Note: the PDK is modified. The flow below ran on ASAP7 with modified .lib files, in which the cells' delays, pin capacitances and power were randomly rescaled. The results are therefore not those of the original ASAP7. The other PDK files (.lef, .gds, wire RC) are unchanged.

[config.mk]
export PLATFORM = asap7
export DESIGN_NAME = param_rs
export DESIGN_NICKNAME = d
export VERILOG_FILES = /design/src/rtl/param_rs.sv
export SDC_FILE = /design/constraint.sdc
export NUM_CORES = 2
export LEC_CHECK = 0
export BUFFER_PORTS_ARGS = -buffer_cell BUFx2_ASAP7_75t_R
export CORE_UTILIZATION = 66
export CORNER = TC
export CTS_BUF_LIST = BUFx2_ASAP7_75t_R BUFx4_ASAP7_75t_R BUFx8_ASAP7_75t_R
export CTS_CLUSTER_DIAMETER = 50
export CTS_CLUSTER_SIZE = 14
export DETAILED_ROUTE_END_ITERATION = 6
export GPL_TIMING_DRIVEN = 0
export PLACE_DENSITY = 0.87
export SYNTH_ARGS = -nofsm -noshare
export SYNTH_HDL_FRONTEND = slang
export SYNTH_SLANG_ARGS = --single-unit
export TC_NLDM_LIB_FILES = /design/modified/asap7sc7p5t_AO_RVT_TT_nldm_211120.lib /design/modified/asap7sc7p5t_INVBUF_RVT_TT_nldm_220122.lib /design/modified/asap7sc7p5t_OA_RVT_TT_nldm_211120.lib /design/modified/asap7sc7p5t_SIMPLE_RVT_TT_nldm_211120.lib /design/modified/asap7sc7p5t_SEQ_RVT_TT_nldm_220123.lib
[constraint.sdc]
# times in ps, capacitances in fF
create_clock -name clk_in -period 1200 [get_ports clk_in]
set_input_delay 240 -clock clk_in [delete_from_list [all_inputs] [get_ports clk_in]]
set_output_delay 240 -clock clk_in [all_outputs]
set_load 1 [all_outputs]
[src/rtl/param_rs.sv]
// param_rs -- age-ordered reservation station for the ALU issue path.
//
// Holds up to DEPTH dispatched ops, snoops NUM_CDB result buses to resolve
// source tags, and hands the oldest fully-ready entry to the ALU through a
// registered valid/ready issue slot.
//
// Ports
//   clk_in, rst_n_in        clock, synchronous active-low reset
//   flush_in                drop every entry and empty the issue slot
//   disp_*                  dispatch handshake and op fields (tag 0 = value present)
//   cdb_valid/tag/data_in   packed wakeup buses, port p at [p*W +: W]
//   iss_*                   issue slot towards the ALU (valid/ready)
//   occupancy_out           entries held, not counting the issue slot
//
// Build option
//   RS_DISPATCH_BYPASS_EN   when defined, an op dispatched during a matching CDB
//                           broadcast captures that data instead of waiting.

module param_rs_wake #(
    parameter int TAG_W   = 4,
    parameter int DATA_W  = 32,
    parameter int NUM_CDB = 2
) (
    input  logic [TAG_W-1:0]          tag_i,
    input  logic [DATA_W-1:0]         val_i,
    input  logic [NUM_CDB-1:0]        cdb_valid_i,
    input  logic [NUM_CDB*TAG_W-1:0]  cdb_tag_i,
    input  logic [NUM_CDB*DATA_W-1:0] cdb_data_i,
    output logic [TAG_W-1:0]          tag_o,
    output logic [DATA_W-1:0]         val_o
);
    // Scan high to low so the lowest matching port is the last writer.
    always_comb begin
        tag_o = tag_i;
        val_o = val_i;
        if (tag_i != '0) begin
            for (int p = NUM_CDB - 1; p >= 0; p--) begin
                if (cdb_valid_i[p] && (cdb_tag_i[p*TAG_W +: TAG_W] == tag_i)) begin
                    tag_o = '0;
                    val_o = cdb_data_i[p*DATA_W +: DATA_W];
                end
            end
        end
    end
endmodule

module param_rs #(
    parameter int DEPTH   = 8,
    parameter int DATA_W  = 32,
    parameter int TAG_W   = 4,
    parameter int OP_W    = 6,
    parameter int PC_W    = 32,
    parameter int NUM_CDB = 2
) (
    input  logic                          clk_in,
    input  logic                          rst_n_in,
    input  logic                          flush_in,
    input  logic                          disp_valid_in,
    output logic                          disp_ready_out,
    input  logic [OP_W-1:0]               disp_op_in,
    input  logic [TAG_W-1:0]              disp_qj_in,
    input  logic [TAG_W-1:0]              disp_qk_in,
    input  logic [DATA_W-1:0]             disp_vj_in,
    input  logic [DATA_W-1:0]             disp_vk_in,
    input  logic [DATA_W-1:0]             disp_imm_in,
    input  logic [TAG_W-1:0]              disp_dest_in,
    input  logic [PC_W-1:0]               disp_pc_in,
    input  logic [NUM_CDB-1:0]            cdb_valid_in,
    input  logic [NUM_CDB*TAG_W-1:0]      cdb_tag_in,
    input  logic [NUM_CDB*DATA_W-1:0]     cdb_data_in,
    output logic                          iss_valid_out,
    input  logic                          iss_ready_in,
    output logic [OP_W-1:0]               iss_op_out,
    output logic [DATA_W-1:0]             iss_vj_out,
    output logic [DATA_W-1:0]             iss_vk_out,
    output logic [DATA_W-1:0]             iss_imm_out,
    output logic [TAG_W-1:0]              iss_dest_out,
    output logic [PC_W-1:0]               iss_pc_out,
    output logic [$clog2(DEPTH+1)-1:0]    occupancy_out
);
    localparam int IDX_W = $clog2(DEPTH);
    localparam int OCC_W = $clog2(DEPTH + 1);

    logic [DEPTH-1:0]              valid_q, valid_d;
    logic [DEPTH-1:0][OP_W-1:0]    op_q, op_d;
    logic [DEPTH-1:0][TAG_W-1:0]   qj_q, qj_d, qj_w, qk_q, qk_d, qk_w;
    logic [DEPTH-1:0][DATA_W-1:0]  vj_q, vj_d, vj_w, vk_q, vk_d, vk_w;
    logic [DEPTH-1:0][DATA_W-1:0]  imm_q, imm_d;
    logic [DEPTH-1:0][TAG_W-1:0]   dest_q, dest_d;
    logic [DEPTH-1:0][PC_W-1:0]    pc_q, pc_d;
    // older_q[a][b] = 1: entry a was dispatched before entry b.
    logic [DEPTH-1:0][DEPTH-1:0]   older_q, older_d;
    logic [OCC_W-1:0]              occ_q, occ_d;

    logic                          iss_valid_q, iss_valid_d;
    logic [OP_W-1:0]               iss_op_q, iss_op_d;
    logic [DATA_W-1:0]             iss_vj_q, iss_vj_d, iss_vk_q, iss_vk_d;
    logic [DATA_W-1:0]             iss_imm_q, iss_imm_d;
    logic [TAG_W-1:0]              iss_dest_q, iss_dest_d;
    logic [PC_W-1:0]               iss_pc_q, iss_pc_d;

    logic [DEPTH-1:0]              cand, sel_oh;
    logic [IDX_W-1:0]              sel_idx, free_idx;
    logic                          any_cand, iss_load, iss_fire, disp_fire;
    logic [TAG_W-1:0]              disp_qj_eff, disp_qk_eff;
    logic [DATA_W-1:0]             disp_vj_eff, disp_vk_eff;

    // Per-entry operand wakeup.
    for (genvar e = 0; e < DEPTH; e++) begin : g_ent
        param_rs_wake #(.TAG_W(TAG_W), .DATA_W(DATA_W), .NUM_CDB(NUM_CDB)) u_wj (
            .tag_i(qj_q[e]), .val_i(vj_q[e]), .cdb_valid_i(cdb_valid_in),
            .cdb_tag_i(cdb_tag_in), .cdb_data_i(cdb_data_in),
            .tag_o(qj_w[e]), .val_o(vj_w[e]));
        param_rs_wake #(.TAG_W(TAG_W), .DATA_W(DATA_W), .NUM_CDB(NUM_CDB)) u_wk (
            .tag_i(qk_q[e]), .val_i(vk_q[e]), .cdb_valid_i(cdb_valid_in),
            .cdb_tag_i(cdb_tag_in), .cdb_data_i(cdb_data_in),
            .tag_o(qk_w[e]), .val_o(vk_w[e]));
    end

`ifdef RS_DISPATCH_BYPASS_EN
    // Catch a broadcast that coincides with dispatch.
    param_rs_wake #(.TAG_W(TAG_W), .DATA_W(DATA_W), .NUM_CDB(NUM_CDB)) u_bj (
        .tag_i(disp_qj_in), .val_i(disp_vj_in), .cdb_valid_i(cdb_valid_in),
        .cdb_tag_i(cdb_tag_in), .cdb_data_i(cdb_data_in),
        .tag_o(disp_qj_eff), .val_o(disp_vj_eff));
    param_rs_wake #(.TAG_W(TAG_W), .DATA_W(DATA_W), .NUM_CDB(NUM_CDB)) u_bk (
        .tag_i(disp_qk_in), .val_i(disp_vk_in), .cdb_valid_i(cdb_valid_in),
        .cdb_tag_i(cdb_tag_in), .cdb_data_i(cdb_data_in),
        .tag_o(disp_qk_eff), .val_o(disp_vk_eff));
`else
    assign disp_qj_eff = disp_qj_in;
    assign disp_vj_eff = disp_vj_in;
    assign disp_qk_eff = disp_qk_in;
    assign disp_vk_eff = disp_vk_in;
`endif

    // Ready never credits an entry freed on the same edge.
    assign disp_ready_out = (occ_q != OCC_W'(DEPTH));
    assign disp_fire      = disp_valid_in && disp_ready_out;

    // Select only from registered tags, so a wakeup is visible one cycle later.
    always_comb begin
        for (int i = 0; i < DEPTH; i++) begin
            cand[i] = valid_q[i] && (qj_q[i] == '0) && (qk_q[i] == '0);
        end
    end

    // An entry wins when no other candidate is older than it.
    always_comb begin
        sel_oh  = cand;
        sel_idx = '0;
        for (int i = 0; i < DEPTH; i++) begin
            for (int j = 0; j < DEPTH; j++) begin
                if (j != i && cand[j] && older_q[j][i]) sel_oh[i] = 1'b0;
            end
        end
        for (int i = 0; i < DEPTH; i++) begin
            if (sel_oh[i]) sel_idx = IDX_W'(i);
        end
    end

    always_comb begin
        free_idx = '0;
        for (int i = DEPTH - 1; i >= 0; i--) begin
            if (!valid_q[i]) free_idx = IDX_W'(i);
        end
    end

    assign any_cand = |cand;
    assign iss_load = !iss_valid_q || iss_ready_in;
    assign iss_fire = iss_load && any_cand;

    always_comb begin
        valid_d = valid_q;
        op_d    = op_q;
        qj_d    = qj_w;
        vj_d    = vj_w;
        qk_d    = qk_w;
        vk_d    = vk_w;
        imm_d   = imm_q;
        dest_d  = dest_q;
        pc_d    = pc_q;
        older_d = older_q;
        if (iss_fire) valid_d[sel_idx] = 1'b0;
        if (disp_fire) begin
            valid_d[free_idx] = 1'b1;
            op_d[free_idx]    = disp_op_in;
            qj_d[free_idx]    = disp_qj_eff;
            vj_d[free_idx]    = disp_vj_eff;
            qk_d[free_idx]    = disp_qk_eff;
            vk_d[free_idx]    = disp_vk_eff;
            imm_d[free_idx]   = disp_imm_in;
            dest_d[free_idx]  = disp_dest_in;
            pc_d[free_idx]    = disp_pc_in;
            // Newcomer is younger than everything else currently held.
            for (int j = 0; j < DEPTH; j++) begin
                older_d[j][free_idx] = 1'b1;
                older_d[free_idx][j] = 1'b0;
            end
        end
        occ_d = occ_q + OCC_W'(disp_fire) - OCC_W'(iss_fire);
    end

    always_comb begin
        iss_valid_d = iss_valid_q;
        iss_op_d    = iss_op_q;
        iss_vj_d    = iss_vj_q;
        iss_vk_d    = iss_vk_q;
        iss_imm_d   = iss_imm_q;
        iss_dest_d  = iss_dest_q;
        iss_pc_d    = iss_pc_q;
        if (iss_load) begin
            iss_valid_d = any_cand;
            if (any_cand) begin
                iss_op_d   = op_q[sel_idx];
                iss_vj_d   = vj_q[sel_idx];
                iss_vk_d   = vk_q[sel_idx];
                iss_imm_d  = imm_q[sel_idx];
                iss_dest_d = dest_q[sel_idx];
                iss_pc_d   = pc_q[sel_idx];
            end
        end
    end

    always_ff @(posedge clk_in) begin
        if (!rst_n_in || flush_in) begin
            valid_q     <= '0;
            op_q        <= '0;
            qj_q        <= '0;
            vj_q        <= '0;
            qk_q        <= '0;
            vk_q        <= '0;
            imm_q       <= '0;
            dest_q      <= '0;
            pc_q        <= '0;
            older_q     <= '0;
            occ_q       <= '0;
            iss_valid_q <= 1'b0;
            iss_op_q    <= '0;
            iss_vj_q    <= '0;
            iss_vk_q    <= '0;
            iss_imm_q   <= '0;
            iss_dest_q  <= '0;
            iss_pc_q    <= '0;
        end else begin
            valid_q     <= valid_d;
            op_q        <= op_d;
            qj_q        <= qj_d;
            vj_q        <= vj_d;
            qk_q        <= qk_d;
            vk_q        <= vk_d;
            imm_q       <= imm_d;
            dest_q      <= dest_d;
            pc_q        <= pc_d;
            older_q     <= older_d;
            occ_q       <= occ_d;
            iss_valid_q <= iss_valid_d;
            iss_op_q    <= iss_op_d;
            iss_vj_q    <= iss_vj_d;
            iss_vk_q    <= iss_vk_d;
            iss_imm_q   <= iss_imm_d;
            iss_dest_q  <= iss_dest_d;
            iss_pc_q    <= iss_pc_d;
        end
    end

    assign iss_valid_out = iss_valid_q;
    assign iss_op_out    = iss_op_q;
    assign iss_vj_out    = iss_vj_q;
    assign iss_vk_out    = iss_vk_q;
    assign iss_imm_out   = iss_imm_q;
    assign iss_dest_out  = iss_dest_q;
    assign iss_pc_out    = iss_pc_q;
    assign occupancy_out = occ_q;
endmodule

[asap7_excerpts/config.mk]
# Some lines of asap7/config.mk
# The design's config.mk overrides what is set with ?=.
export DONT_USE_CELLS          = *x1p*_ASAP7* *xp*_ASAP7*
export DONT_USE_CELLS          += SDF* ICG*
export MIN_ROUTING_LAYER       ?= M2
export MIN_CLK_ROUTING_LAYER   ?= M4
export MAX_ROUTING_LAYER       ?= M7
[asap7_excerpts/tech.lef]
# Some lines of asap7/lef/asap7_tech_1x_201209.lef
LAYER M1
  TYPE ROUTING ;
  DIRECTION VERTICAL ;
  PITCH 0.036 ;
  WIDTH 0.018 ;
END M1
LAYER M2
  TYPE ROUTING ;
  DIRECTION HORIZONTAL ;
  WIDTH 0.018 ;
  PITCH 0.045 0.036 ;
END M2
LAYER M3
  TYPE ROUTING ;
  DIRECTION VERTICAL ;
  PITCH 0.036 ;
  WIDTH 0.018 ;
END M3
LAYER M4
  TYPE ROUTING ;
  DIRECTION HORIZONTAL ;
  PITCH 0.048 ;
  WIDTH 0.024 ;
END M4
LAYER M5
  TYPE ROUTING ;
  DIRECTION VERTICAL ;
  PITCH 0.048 ;
  WIDTH 0.024 ;
END M5
LAYER M6
  TYPE ROUTING ;
  DIRECTION HORIZONTAL ;
  PITCH 0.064 ;
  WIDTH 0.032 ;
END M6
LAYER M7
  TYPE ROUTING ;
  DIRECTION VERTICAL ;
  PITCH 0.064 ;
  WIDTH 0.032 ;
  TYPE ROUTING ;
  DIRECTION VERTICAL ;
END M7
# Some lines of asap7/lef/asap7sc7p5t_28_R_1x_220121a.lef
SITE asap7sc7p5t
  CLASS CORE ;
  SIZE 0.054 BY 0.270 ;
END asap7sc7p5t
[asap7_excerpts/setRC.tcl]
# Some lines of asap7/setRC.tcl
# kohm/um and fF/um, for estimates until the routed wires are extracted.
set_layer_rc -layer M2 -resistance 4.62311E-02 -capacitance 1.84542E-01
set_layer_rc -layer M3 -resistance 3.63251E-02 -capacitance 1.53955E-01
set_layer_rc -layer M4 -resistance 2.03083E-02 -capacitance 1.89434E-01
set_layer_rc -layer M5 -resistance 1.93005E-02 -capacitance 1.71593E-01
set_layer_rc -layer M6 -resistance 1.18619E-02 -capacitance 1.76146E-01
set_layer_rc -layer M7 -resistance 1.25311E-02 -capacitance 1.47030E-01
set_wire_rc -signal -resistance 3.23151E-02 -capacitance 1.73323E-01
set_wire_rc -clock -resistance 5.13971E-02 -capacitance 1.44549E-01
[asap7_excerpts/modified/cells.lib]
/* modified .lib (not the original values) */
/* An excerpt, not the whole library; the values are the modified ones that the flow read. Cells:
   for some kinds of gate, the type with the most instances after synthesis. It also covers part of
   the worst setup path after synthesis. Some of that path's arcs have their delay table, with only
   the index points near the path's slews and loads. Of an arc's conditions, only those that set its
   delay on the path are kept. Further tables are examples, with their first few index points only.
   Units and nominal conditions, the same in each file, are given once. Everything else is left out.
   */
/* /design/modified/asap7sc7p5t_AO_RVT_TT_nldm_211120.lib (modified) */
library (asap7sc7p5t_AO_RVT_TT_nldm_211120) {
  delay_model : table_lookup;
  capacitive_load_unit (1,ff);
  leakage_power_unit : "1pW";
  time_unit : "1ps";
  voltage_unit : "1V";
  input_threshold_pct_fall : 50;
  input_threshold_pct_rise : 50;
  nom_voltage : 0.7;
  output_threshold_pct_fall : 50;
  output_threshold_pct_rise : 50;
  slew_lower_threshold_pct_fall : 10;
  slew_lower_threshold_pct_rise : 10;
  slew_upper_threshold_pct_fall : 90;
  slew_upper_threshold_pct_rise : 90;
  lu_table_template (delay_template_7x7_x1) {
    variable_1 : input_net_transition;
    variable_2 : total_output_net_capacitance;
  }
  cell (AO21x1_ASAP7_75t_R) {
    area : 0.08748;
    leakage_power () {
      value : 114.053;
    }
    pin (Y) {
      direction : output;
      function : "(A1 * A2) + (B)";
      max_capacitance : 46.08;
    }
    pin (A1) {
      direction : input;
      capacitance : 0.66167;
    }
    pin (A2) {
      direction : input;
      capacitance : 0.678324;
    }
    pin (B) {
      direction : input;
      capacitance : 0.679177;
    }
  }
  cell (AO22x1_ASAP7_75t_R) {
    area : 0.13122;
    pin (Y) {
      direction : output;
      function : "(A1 * A2) + (B1 * B2)";
      max_capacitance : 46.08;
      timing () {
        related_pin : "B1";
        timing_sense : positive_unate;
        timing_type : combinational;
        when : "(!A1 * A2 * B2)";
        cell_fall (delay_template_7x7_x1) {
          index_1 ("20, 40");
          index_2 ("0.72, 1.44");
          values ( \
            "25.034, 27.849", \
            "30.276, 33.097" \
          );
        }
      }
    }
    pin (A1) {
      direction : input;
      capacitance : 0.44421;
    }
    pin (A2) {
      direction : input;
      capacitance : 0.486205;
    }
    pin (B1) {
      direction : input;
      capacitance : 0.472349;
    }
    pin (B2) {
      direction : input;
      capacitance : 0.503896;
    }
  }
}
/* /design/modified/asap7sc7p5t_INVBUF_RVT_TT_nldm_220122.lib (modified) */
library (asap7sc7p5t_INVBUF_RVT_TT_nldm_211120) {
  lu_table_template (delay_template_7x7_x1) {
    variable_1 : input_net_transition;
    variable_2 : total_output_net_capacitance;
  }
  power_lut_template (power_template_7x7_x1) {
    variable_1 : input_transition_time;
    variable_2 : total_output_net_capacitance;
  }
  cell (BUFx2_ASAP7_75t_R) {
    area : 0.0729;
    leakage_power () {
      value : 107.777;
    }
    pin (Y) {
      direction : output;
      function : "A";
      max_capacitance : 92.16;
      timing () {
        related_pin : "A";
        timing_sense : positive_unate;
        timing_type : combinational;
        cell_fall (delay_template_7x7_x1) {
          index_1 ("10, 20, 40");
          index_2 ("1.44, 2.88, 5.76");
          values ( \
            "17.3327, 19.9732, 24.4998", \
            "20.4975, 23.0644, 27.5333", \
            "26.0333, 28.7426, 33.2869" \
          );
        }
      }
      internal_power () {
        related_pin : "A";
        rise_power (power_template_7x7_x1) {
          index_1 ("5, 10, 20");
          index_2 ("1.44, 2.88");
          values ( \
            "0.180745, 0.189388", \
            "0.176954, 0.18488", \
            "0.169063, 0.174123" \
          );
        }
      }
    }
    pin (A) {
      direction : input;
      capacitance : 0.438109;
    }
  }
  cell (INVx1_ASAP7_75t_R) {
    area : 0.04374;
    leakage_power () {
      value : 32.23;
    }
    pin (Y) {
      direction : output;
      function : "!A";
      max_capacitance : 46.08;
      timing () {
        related_pin : "A";
        timing_sense : negative_unate;
        timing_type : combinational;
        cell_rise (delay_template_7x7_x1) {
          index_1 ("20, 40");
          index_2 ("2.88, 5.76, 11.52");
          values ( \
            "24.9742, 38.2998, 64.9493", \
            "33.3186, 47.155, 73.7653" \
          );
        }
        cell_fall (delay_template_7x7_x1) {
          index_1 ("20, 40");
          index_2 ("0.72, 1.44, 2.88");
          values ( \
            "11.9252, 15.7817, 21.714", \
            "15.6574, 21.0307, 29.0082" \
          );
        }
      }
    }
    pin (A) {
      direction : input;
      capacitance : 0.762511;
    }
  }
}
/* /design/modified/asap7sc7p5t_OA_RVT_TT_nldm_211120.lib (modified) */
library (asap7sc7p5t_OA_RVT_TT_nldm_211120) {
  lu_table_template (delay_template_7x7_x1) {
    variable_1 : input_net_transition;
    variable_2 : total_output_net_capacitance;
  }
  power_lut_template (power_template_7x7_x1) {
    variable_1 : input_transition_time;
    variable_2 : total_output_net_capacitance;
  }
  cell (OA211x2_ASAP7_75t_R) {
    area : 0.11664;
    leakage_power () {
      value : 90.3142;
    }
    pin (Y) {
      direction : output;
      function : "(A1 * B * C) + (A2 * B * C)";
      max_capacitance : 92.16;
      timing () {
        related_pin : "B";
        timing_sense : positive_unate;
        timing_type : combinational;
        when : "(A1 * A2 * C)";
        cell_fall (delay_template_7x7_x1) {
          index_1 ("5, 10");
          index_2 ("1.44, 2.88");
          values ( \
            "54.3895, 60.6036", \
            "57.0949, 63.3611" \
          );
        }
      }
      internal_power () {
        related_pin : "C";
        when : "(!A1 * A2 * B)";
        rise_power (power_template_7x7_x1) {
          index_1 ("5, 10");
          index_2 ("1.44, 2.88");
          values ( \
            "0.275501, 0.28455", \
            "0.272615, 0.281869" \
          );
        }
      }
    }
    pin (A1) {
      direction : input;
      capacitance : 0.444164;
    }
    pin (A2) {
      direction : input;
      capacitance : 0.470386;
    }
    pin (B) {
      direction : input;
      capacitance : 0.358369;
    }
    pin (C) {
      direction : input;
      capacitance : 0.368053;
    }
  }
  cell (OAI21x1_ASAP7_75t_R) {
    area : 0.11664;
    pin (Y) {
      direction : output;
      function : "(!A1 * !A2) + (!B)";
      max_capacitance : 46.08;
      timing () {
        related_pin : "A2";
        timing_sense : negative_unate;
        timing_type : combinational;
        cell_fall (delay_template_7x7_x1) {
          index_1 ("20, 40, 80");
          index_2 ("0.72, 1.44");
          values ( \
            "17.2346, 20.9221", \
            "21.7963, 26.2506", \
            "27.7493, 33.7105" \
          );
        }
      }
    }
    pin (A1) {
      direction : input;
      capacitance : 1.01228;
    }
    pin (A2) {
      direction : input;
      capacitance : 0.866772;
    }
    pin (B) {
      direction : input;
      capacitance : 1.13813;
    }
  }
}
/* /design/modified/asap7sc7p5t_SIMPLE_RVT_TT_nldm_211120.lib (modified) */
library (asap7sc7p5t_SIMPLE_RVT_TT_nldm_211120) {
  lu_table_template (delay_template_7x7_x1) {
    variable_1 : input_net_transition;
    variable_2 : total_output_net_capacitance;
  }
  cell (AND2x2_ASAP7_75t_R) {
    area : 0.08748;
    leakage_power () {
      value : 182.739;
    }
    pin (Y) {
      direction : output;
      function : "(A * B)";
      max_capacitance : 92.16;
      timing () {
        related_pin : "A";
        timing_sense : positive_unate;
        timing_type : combinational;
        cell_rise (delay_template_7x7_x1) {
          index_1 ("5, 10, 20");
          index_2 ("1.44, 2.88, 5.76");
          values ( \
            "22.5648, 26.7258, 33.955", \
            "23.9714, 28.1198, 35.3769", \
            "26.6522, 30.7934, 38.032" \
          );
        }
      }
    }
    pin (A) {
      direction : input;
      capacitance : 0.401161;
    }
    pin (B) {
      direction : input;
      capacitance : 0.436847;
    }
  }
  cell (FAx1_ASAP7_75t_R) {
    area : 0.20412;
    leakage_power () {
      value : 237.652;
    }
    pin (CON) {
      direction : output;
      function : "(!A * !B) + (!A * !CI) + (!B * !CI)";
      max_capacitance : 46.08;
      timing () {
        related_pin : "A";
        timing_sense : negative_unate;
        timing_type : combinational;
        cell_rise (delay_template_7x7_x1) {
          index_1 ("5, 10, 20");
          index_2 ("0.72, 1.44");
          values ( \
            "21.5665, 27.893", \
            "23.3629, 29.7498", \
            "26.5774, 32.9562" \
          );
        }
      }
    }
    pin (SN) {
      direction : output;
      function : "(A * B * !CI) + (A * !B * CI) + (!A * B * CI) + (!A * !B * !CI)";
      max_capacitance : 46.08;
    }
    pin (A) {
      direction : input;
      capacitance : 1.53465;
    }
    pin (B) {
      direction : input;
      capacitance : 1.67724;
    }
    pin (CI) {
      direction : input;
      capacitance : 1.25535;
    }
  }
  cell (NAND2x1_ASAP7_75t_R) {
    area : 0.08748;
    leakage_power () {
      value : 84.849;
    }
    pin (Y) {
      direction : output;
      function : "(!A) + (!B)";
      max_capacitance : 46.08;
      timing () {
        related_pin : "A";
        timing_sense : negative_unate;
        timing_type : combinational;
        cell_rise (delay_template_7x7_x1) {
          index_1 ("5, 10");
          index_2 ("0.72, 1.44, 2.88");
          values ( \
            "9.96202, 12.8076, 18.3579", \
            "11.6088, 14.5478, 20.0796" \
          );
        }
      }
    }
    pin (A) {
      direction : input;
      capacitance : 0.891165;
    }
    pin (B) {
      direction : input;
      capacitance : 0.891298;
    }
  }
  cell (NOR2x1_ASAP7_75t_R) {
    area : 0.08748;
    leakage_power () {
      value : 54.9821;
    }
    pin (Y) {
      direction : output;
      function : "(!A * !B)";
      max_capacitance : 46.08;
      timing () {
        related_pin : "A";
        timing_sense : negative_unate;
        timing_type : combinational;
        cell_rise (delay_template_7x7_x1) {
          index_1 ("5, 10, 20");
          index_2 ("0.72, 1.44");
          values ( \
            "8.64141, 11.2537", \
            "10.0414, 12.6743", \
            "12.2642, 15.1939" \
          );
        }
      }
    }
    pin (A) {
      direction : input;
      capacitance : 0.901224;
    }
    pin (B) {
      direction : input;
      capacitance : 0.915462;
    }
  }
  cell (OR2x2_ASAP7_75t_R) {
    area : 0.08748;
    pin (Y) {
      direction : output;
      function : "(A) + (B)";
      max_capacitance : 92.16;
      timing () {
        related_pin : "A";
        timing_sense : positive_unate;
        timing_type : combinational;
        cell_rise (delay_template_7x7_x1) {
          index_1 ("20, 40, 80, 160");
          index_2 ("1.44, 2.88");
          values ( \
            "36.2882, 41.4256", \
            "45.3574, 50.5529", \
            "57.8428, 63.2173", \
            "74.9704, 80.7936" \
          );
        }
      }
    }
    pin (A) {
      direction : input;
      capacitance : 0.456045;
    }
    pin (B) {
      direction : input;
      capacitance : 0.468688;
    }
  }
  cell (OR3x1_ASAP7_75t_R) {
    area : 0.08748;
    leakage_power () {
      value : 94.835;
    }
    pin (Y) {
      direction : output;
      function : "(A) + (B) + (C)";
      max_capacitance : 46.08;
    }
    pin (A) {
      direction : input;
      capacitance : 0.532358;
    }
    pin (B) {
      direction : input;
      capacitance : 0.497756;
    }
    pin (C) {
      direction : input;
      capacitance : 0.498013;
    }
  }
  cell (XOR2x2_ASAP7_75t_R) {
    area : 0.16038;
    leakage_power () {
      value : 291.94;
    }
    pin (Y) {
      direction : output;
      function : "(A * !B) + (!A * B)";
      max_capacitance : 92.16;
      timing () {
        related_pin : "A";
        timing_sense : positive_unate;
        timing_type : combinational;
        when : "!B";
        cell_rise (delay_template_7x7_x1) {
          index_1 ("5, 10");
          index_2 ("1.44, 2.88, 5.76");
          values ( \
            "20.1577, 23.5763, 29.4353", \
            "21.2133, 24.6296, 30.4885" \
          );
        }
      }
    }
    pin (A) {
      direction : input;
      capacitance : 0.985296;
    }
    pin (B) {
      direction : input;
      capacitance : 1.04007;
    }
  }
}
/* /design/modified/asap7sc7p5t_SEQ_RVT_TT_nldm_220123.lib (modified) */
library (asap7sc7p5t_SEQ_RVT_TT_nldm_220123) {
  lu_table_template (delay_template_7x7) {
    variable_1 : input_net_transition;
    variable_2 : total_output_net_capacitance;
  }
  power_lut_template (passive_power_template_7x1) {
    variable_1 : input_transition_time;
  }
  cell (DFFHQNx1_ASAP7_75t_R) {
    area : 0.2916;
    leakage_power () {
      value : 135.545;
    }
    pin (QN) {
      direction : output;
      function : "IQN";
      max_capacitance : 46.08;
      timing () {
        related_pin : "CLK";
        timing_sense : non_unate;
        timing_type : rising_edge;
        cell_rise (delay_template_7x7) {
          index_1 ("5, 10");
          index_2 ("0.72, 1.44");
          values ( \
            "62.8267, 69.3564", \
            "65.1391, 71.6762" \
          );
        }
      }
    }
    pin (CLK) {
      direction : input;
      capacitance : 0.384536;
      internal_power () {
        when : "(!D * !QN)";
        fall_power (passive_power_template_7x1) {
          index_1 ("5, 10");
          values ( \
            "0.591052, 0.587517" \
          );
        }
      }
    }
    pin (D) {
      direction : input;
      capacitance : 0.452646;
    }
    ff (IQN,IQNN) {
      clocked_on : "CLK";
      next_state : "!D";
    }
  }
}
Results with the modified .lib:
; ---- Word level (Yosys, flattened, before mapping)
; Cells that the tools add are included.
[totals]
regBits = 1383
latchBits = 0
ram_bits = 0
mem_bits_ro = 0
input_bits = 225
out_inout_bits = 144
elab_cells = 498
mem_count = 0
[classes]
n_addsub = 2
mul = 0
div_mod_pow = 0
order_cmp = 4
n_eq_ne = 33
shifts = 0
muxes = 212
n_bitwise = 27
reduce_logical = 139
[op_table]
columns = cell, n
row1 = 32-bit 2-to-1 mux, 55
row2 = 256-bit bitwise mux, 4
row3 = 64-bit AND, 8
row4 = 256-bit 2-to-1 mux, 2
row5 = 64-bit inverter, 8
row6 = 32-bit binary-select mux with 3-bit select, 4
row7 = 4-bit 2-to-1 mux, 51
row8 = 8-bit demux with 3-bit select, 8
row9 = 4-bit == test, 32
row10 = 1-bit logical AND, 101
row11 = 32-bit bitwise mux, 3
row12 = 32-bit demux with 3-bit select, 1
row13 = 8-bit OR, 9
row14 = 4-bit zero test, 16
row15 = 4-bit nonzero test, 16
row16 = 1-bit 2-to-1 mux, 53
row17 = 48-bit bitwise mux, 1
row18 = 3-bit 2-to-1 mux, 15
row19 = 8-bit 2-to-1 mux, 3
row20 = 6-bit binary-select mux with 3-bit select, 1
row21 = 6-bit demux with 3-bit select, 1
row22 = 6-bit 2-to-1 mux, 3
row23 = 4-bit binary-select mux with 3-bit select, 1
row24 = 4-bit demux with 3-bit select, 1
row25 = 15 further kinds, 20

; ---- Logic depth before layout (Yosys ltp)
[depth]
word_depth = 28
mapped_depth = 14

; ---- Modules after synthesis
; A second synthesis with hierarchy kept.
[unflattened]
hier_cells = 9155
hier_area_um2 = 1147.708
[by_module_without_submodules]
columns = mod, instances, cells_each, area_per_inst_um2, seq_area_each_um2
row1 = param_rs, 1, 8067, 987.912, 398.909
row2 = param_rs_wake, 16, 68, 9.987, 0.000

; ---- Worst setup path before layout
; No wires, ideal clock.
[synth_path]
path_type = input -> register
start = input cdb_tag_in[1]
end = register vj_q[159] in the netlist's numbering
setup_ps = 6.6
arrival_time_ps = 614.5
t_required_ps = 1193.4
slack_ps = 578.9
stages = 12
n_path_buf = 3
cell_sequence = BUFx2 > OAI21x1 > AO21x1 > OR4x1 > INVx1 > OR2x2 > BUFx2 > INVx1 > AO22x1 > AO221x1 > OA211x2 > BUFx2
[synth_via]
elab_chain_cells = 6
[synth_rtl]
columns = element, line_no
row1 = from (decl), 69  ; input logic [NUM_CDB*TAG_W-1:0] cdb_tag_in,
row2 = 4-bit == test *, 38  ; if (cdb_valid_i[p] && (cdb_tag_i[p*TAG_W +: TAG_W] == tag_i)) begin
row3 = 1-bit logical AND *, 38
row4 = 32-bit 2-to-1 mux *, 38
row5 = 32-bit 2-to-1 mux *, 36  ; if (tag_i != '0) begin
row6 = 256-bit bitwise mux, 189  ; vj_d[free_idx] = disp_vj_eff;
row7 = 256-bit 2-to-1 mux *, 185  ; if (disp_fire) begin
row8 = to (signal assigned), 249  ; vj_q <= vj_d;
row9 = to (decl), 87  ; logic [DEPTH-1:0][DATA_W-1:0] vj_q, vj_d, vj_w, vk_q, vk_d, vk_w;
; Every way passes the cells marked *; elsewhere a longest branch is shown, timed or not.
; A chain may end at the register's enable or synchronous reset.

; ---- Final worst setup path
[layout_path]
start = register qj_q[3] in the netlist's numbering
end = register iss_vj_q[14] (netlist: iss_vj_out[14])
[layout_via]
elab_chain_cells = 20
elab_cells_between_ends = 70
[layout_rtl]
columns = element, line_no
row1 = from (decl), 86  ; logic [DEPTH-1:0][TAG_W-1:0] qj_q, qj_d, qj_w, qk_q, qk_d, qk_w;
row2 = from (signal assigned), 248  ; qj_q <= qj_d;
row3 = 4-bit zero test *, 144  ; cand[i] = valid_q[i] && (qj_q[i] == '0) && (qk_q[i] == '0);
row4 = 1-bit logical AND * (2 in a row), 144
row5 = 1-bit logical AND, 154  ; if (j != i && cand[j] && older_q[j][i]) sel_oh[i] = 1'b0;
row6 = 1-bit 2-to-1 mux (7 in a row), 154
row7 = 1-bit 2-to-1 mux, 158  ; if (sel_oh[i]) sel_idx = IDX_W'(i);
row8 = 3-bit 2-to-1 mux (6 in a row), 158
row9 = 32-bit binary-select mux with 3-bit select, 216  ; iss_vj_d = vj_q[sel_idx];
row10 = 32-bit 2-to-1 mux (not written as such), 216
row11 = to (signal assigned), 259  ; iss_vj_q <= iss_vj_d;
row12 = to (decl), 97  ; logic [DATA_W-1:0] iss_vj_q, iss_vj_d, iss_vk_q, iss_vk_d;
; Every way passes the cells marked *; elsewhere a longest branch is shown, timed or not. The select of a mux whose other input is x is not followed.

; ---- The excerpt's cells in the synthesized netlist
[synth_cells_by_type]
columns = lib_cell, n, area_um2
row1 = BUFx2, 1634, 119.119
row2 = DFFHQNx1, 1368, 398.909
row3 = AO21x1, 1056, 92.379
row4 = AND2x2, 957, 83.718
row5 = OA211x2, 932, 108.708
row6 = NAND2x1, 810, 70.859
row7 = INVx1, 318, 13.909
row8 = NOR2x1, 302, 26.419
row9 = AO22x1, 234, 30.705
row10 = OR3x1, 124, 10.848
row11 = XOR2x2, 76, 12.189
row12 = OAI21x1, 60, 6.998
row13 = OR2x2, 58, 5.074
row14 = FAx1, 1, 0.204
row15 = types not in the excerpt (28), 1336, 174.566
row16 = total, 9266, 1154.605

; ---- Cell delays on the worst setup path before layout
; No wires, ideal clock.
[synth_path_start]
path_type = input -> register
port_arrival_ps = 240.0
[synth_arcs]
columns = lib_cell, pins, edge_in_out, in_slew_ps, fanout, load_fF, arc_delay_ps
row1 = BUFx2, A->Y, rise->rise, 0.0, 10, 9.03, 26.9
row2 = OAI21x1, A2->Y, rise->fall, 37.0, 1, 0.68, 20.9
row3 = AO21x1, B->Y, fall->fall, 25.2, 1, 0.51, 21.1
row4 = OR4x1, D->Y, fall->fall, 8.3, 2, 1.20, 60.9
row5 = INVx1, A->Y, fall->rise, 26.6, 7, 3.33, 29.8
row6 = OR2x2, A->Y, rise->rise, 40.5, 1, 0.44, 41.9
row7 = BUFx2, A->Y, rise->rise, 12.1, 9, 6.97, 27.1
row8 = INVx1, A->Y, rise->fall, 29.4, 6, 2.80, 24.7
row9 = AO22x1, B1->Y, fall->fall, 29.2, 1, 0.52, 26.7
row10 = AO221x1, A2->Y, fall->fall, 8.7, 1, 0.35, 24.3
row11 = OA211x2, B->Y, fall->fall, 8.4, 1, 0.44, 51.9
row12 = BUFx2, A->Y, fall->fall, 18.8, 1, 0.45, 18.4
[synth_path_end]
arrival_time_ps = 614.5
t_required_ps = 1193.4
slack_ps = 578.9

Results with the modified .lib:
==> impl_metrics.csv <==
group,metric,value,unit
timing,grt_setup_unrepaired,"no",
logic_synthesis,synth_top_area_share,34.5,%
timing,fin_crit_sh,60.0,%
detailed_routing,antenna_left,0,
timing,setup_viol,0,
logic_synthesis,syn_area,0.00115,sq mm
clock_tree,cts_root_buffer,"BUFx8",
detailed_routing,wl_m4,9870,microns
clock_tree,clkTransAtPathRegs,15,ps
clock_tree,cts_sinks,1368,
detailed_routing,drt_first_pass_iters,5,
clock_tree,cts_setup_buffers,0,
die,die_area,0.00192,sq mm
timing,worst_pin_slew,160,ps
critical_path,start_kind,"register",
logic_synthesis,yosysTopAreaCell,"DFFHQNx1",
critical_path,cp_max_fo,10,
logic_synthesis,synth_cell_types,42,
logic_synthesis,mappedNetlistNets,9492,
critical_path,cp_slowest_cell,"OR4x1",
critical_path,critPathTopFamily,"compound AO/OA/AOI/OAI gates",
pwr,vdd_drop_max,0.000997,V
detailed_routing,wl_m2,10200,microns
die,die_width,43.8,microns
global_routing,grt_first_pass_wirelength,58300,microns
logic_synthesis,async_reset_ff_share,0,%
die,pin_count,369,
pwr,power.leakage,1.00,uW
detailed_routing,dr.first_iter.drc_count,3534,
logic_synthesis,synthCells,9266,
placed_design,portBuffers,255,
critical_path,path_cells,"AND4x1 -> BUFx2 -> NAND3x2 -> OAI22x1 -> OR4x1 -> OA21x2 -> AO21x1 -> BUFx3 -> BUFx3 -> BUFx3 -> BUFx2 -> AO21x1 -> AOI211x1",
timing,hold_viol_final,0,
run_status,status,"complete, no violations",
layout,layout.nets,9856,
placed_design,hpwl,32000,microns
logic_synthesis,yosys_warnings,1,
critical_path,worstSetupPathType,"register to register",
clock_tree,post_cts_resized,0,
die,coreArea,0.00174,sq mm
timing,setup_tns,0,ps
clock_tree,cts-htree-levels,3,
critical_path,required,1273,ps
detailed_routing,drc,0,
critical_path,end_kind,"register",
global_routing,grt_max_degree,16,
detailed_routing,wl_per_cell,4.36,microns
logic_synthesis,ys_seq_elements,1368,
layout,syn_to_final_growth,4.27,%
global_routing,first_global_vias,86300,
critical_path,arrival,793,ps
timing,hold_slack,68.8,ps
clock_tree,clkLatencyLatePin,96,ps
global_routing,overflow,0,
detailed_routing,routed-wl-m3,18800,microns
die,start_util,66.4,%
timing,period_needed,720,ps
detailed_routing,wl,43700,microns
logic_synthesis,yosysSeqAreaShare,34.5,%
clock_tree,clockBufferDepth,3,
global_routing,grt_usage,26.0,%
critical_path,path_buf_inv,5,
die,fp-row-count,154,
layout,n_fill_cell,8972,
layout,drive_gt1_share,44.6,%
detailed_routing,routed-via-count,101000,
logic_synthesis,synthTopCellsByArea,"DFFHQNx1, BUFx2, OA211x2",
clock_tree,postCtsHoldBufs,0,
timing,finClkSkew,7.92,ps
clock_tree,cts_tree,"done",
layout,antenna_cells,0,
job,cap_violations,0,
critical_path,max_stage_delay,93,ps
logic_synthesis,syn_area_per_cell,0.125,sq um
clock_tree,cts_buffers,107,
logic_synthesis,synth_ff_type,"DFFHQNx1",
die,chipHeight,43.8,microns
timing,maxSlewViolCount,0,
critical_path,crit_path_frequent_cell,"BUFx3",
timing,max_slew_margin,49.9,%
pwr,cellPowerDensity,2030,mW/mm^2
detailed_routing,vias_per_cell,10.1,
timing,clock.fmax,1.39,GHz
hold_path,hp-class,"register to register",
placed_design,place.gp.congestion,0.779,
[metal layers]
metal | vias up | global-route usage (%) | share of wire, %
M6 | 32 | 0.106 | 0.68
M5 | 330 | 15.3 | 10
M7 | - | 0.268 | 0.15
M4 | 3135 | 16.0 | 23
M1 | 32800 | - | -
M2 | 51200 | 49.0 | 23
M3 | 13900 | 48.8 | 43
[state kept, by name, summed over array words and instances, names as in the netlist, 32 cells and up]
signal       count
vj_q           256
pc_q           256
iss_imm_out     32
dest_q          32
op_q            48
imm_q          256
qk_q            32
vk_q           256
older_q         49
qj_q            32
iss_vk_out      32
iss_vj_out      32
iss_pc_out      32
[Yosys cell counts, types with 32 or more instances]
cell type / instances
OR3x1: 124
BUFx2: 1634
OA211x2: 932
AOI211x1: 120
XNOR2x2: 42
OA21x2: 144
XOR2x2: 76
INVx1: 318
AO221x1: 343
AO32x1: 64
OR4x1: 117
AO21x1: 1056
OAI22x1: 78
AND2x2: 957
AOI21x1: 39
AND3x1: 115
OA222x2: 32
DFFHQNx1: 1368
NAND2x1: 810
AOI22x1: 34
AND4x1: 88
NOR2x1: 302
OAI21x1: 60
OR2x2: 58
AO22x1: 234
[kinds of logic (layout without fill, tap and decap cells)]
| logic type | Yosys count | in the layout | share of synthesized area [%] |
|---|---|---|---|
| AOI/OAI and AO/OA | 3154 | 3154 | 31.3 |
| and+or+nand+nor | 2645 | 2645 | 20.7 |
| buffers and inverters | 1980 | 2350 | 11.7 |
| DFF | 1368 | 1368 | 34.5 |
| xor gates and xnor gates | 118 | 118 | 1.64 |
| adders and majority gates | 1 | 1 | 0.0177 |
[through the flow]
step | util (%) | cell area (sq um) | cells | total power [uW] | setup WS (ps)
4_1_cts | 69.3 | 1200 | 10000 | 2410 | 513
3_5_place_dp | 68.2 | 1180 | 9907 | 1760 | 462
5_1_grt | 69.3 | 1200 | 10000 | 2460 | 490
6_report | 69.3 | 1200 | 10000 | 2450 | 480
2_1_floorplan | - | 1150 | 9266 | 1680 | 579
3_3_place_gp | 68.2 | 1180 | 9907 | 1760 | 465
[layout by cell type, fill, tap and decap left out, types with 3 or more instances in the layout]
cell type / instances
BUFx2: 1889
DFFHQNx1: 1368
AO21x1: 1056
AND2x2: 957
OA211x2: 932
NAND2x1: 810
AO221x1: 343
INVx1: 318
NOR2x1: 302
AO22x1: 234
OA21x2: 144
OR3x1: 124
AOI211x1: 120
OR4x1: 117
AND3x1: 115
BUFx8: 108
AND4x1: 88
OAI22x1: 78
XOR2x2: 76
AO32x1: 64
OAI21x1: 60
OR2x2: 58
XNOR2x2: 42
AOI21x1: 39
AOI22x1: 34
OA222x2: 32
NAND3x1: 27
BUFx3: 27
NOR3x1: 22
AND5x1: 18
AO222x2: 5
INVx2: 4
OA31x2: 4
NAND3x2: 3
OA22x2: 3
AO31x2: 3
INVx4: 3
[final cells by class]
| type | instances | area, sq um | area share (%) |
|---|---|---|---|
| timing repair buffer | 255 | 18.6 | 1.54 |
| tap | 386 | 11.3 | 0.935 |
| clock buffer | 108 | 18.9 | 1.57 |
| inverter | 319 | 14.0 | 1.16 |
| clock inverter | 7 | 0.539 | 0.0448 |
| buffer | 1661 | 121 | 10.1 |
| sequential | 1368 | 399 | 33.1 |
| multi-input combinational | 5918 | 620 | 51.5 |
[worst paths after layout]
| path | start | endpoint | slack [ps] | depth (start not counted) |
|---|---|---|---|---|
| worst max-delay path | qj_q[3] | iss_vj_out[14] | 480 | 13 |
| worst min-delay path | older_q[5] | older_q[5] | 69 | 1 |
| worst max register to register | qj_q[3] | iss_vj_out[14] | 480 | 13 |
| worst min register to register | older_q[5] | older_q[5] | 69 | 1 |
[power breakdown]
part	switching [uW]	internal, uW	leakage (uW)
registers	9.91	1410	0.177
clock network	401	321	0.0207
logic	173	130	0.805
(Power assumes the default switching activity.)
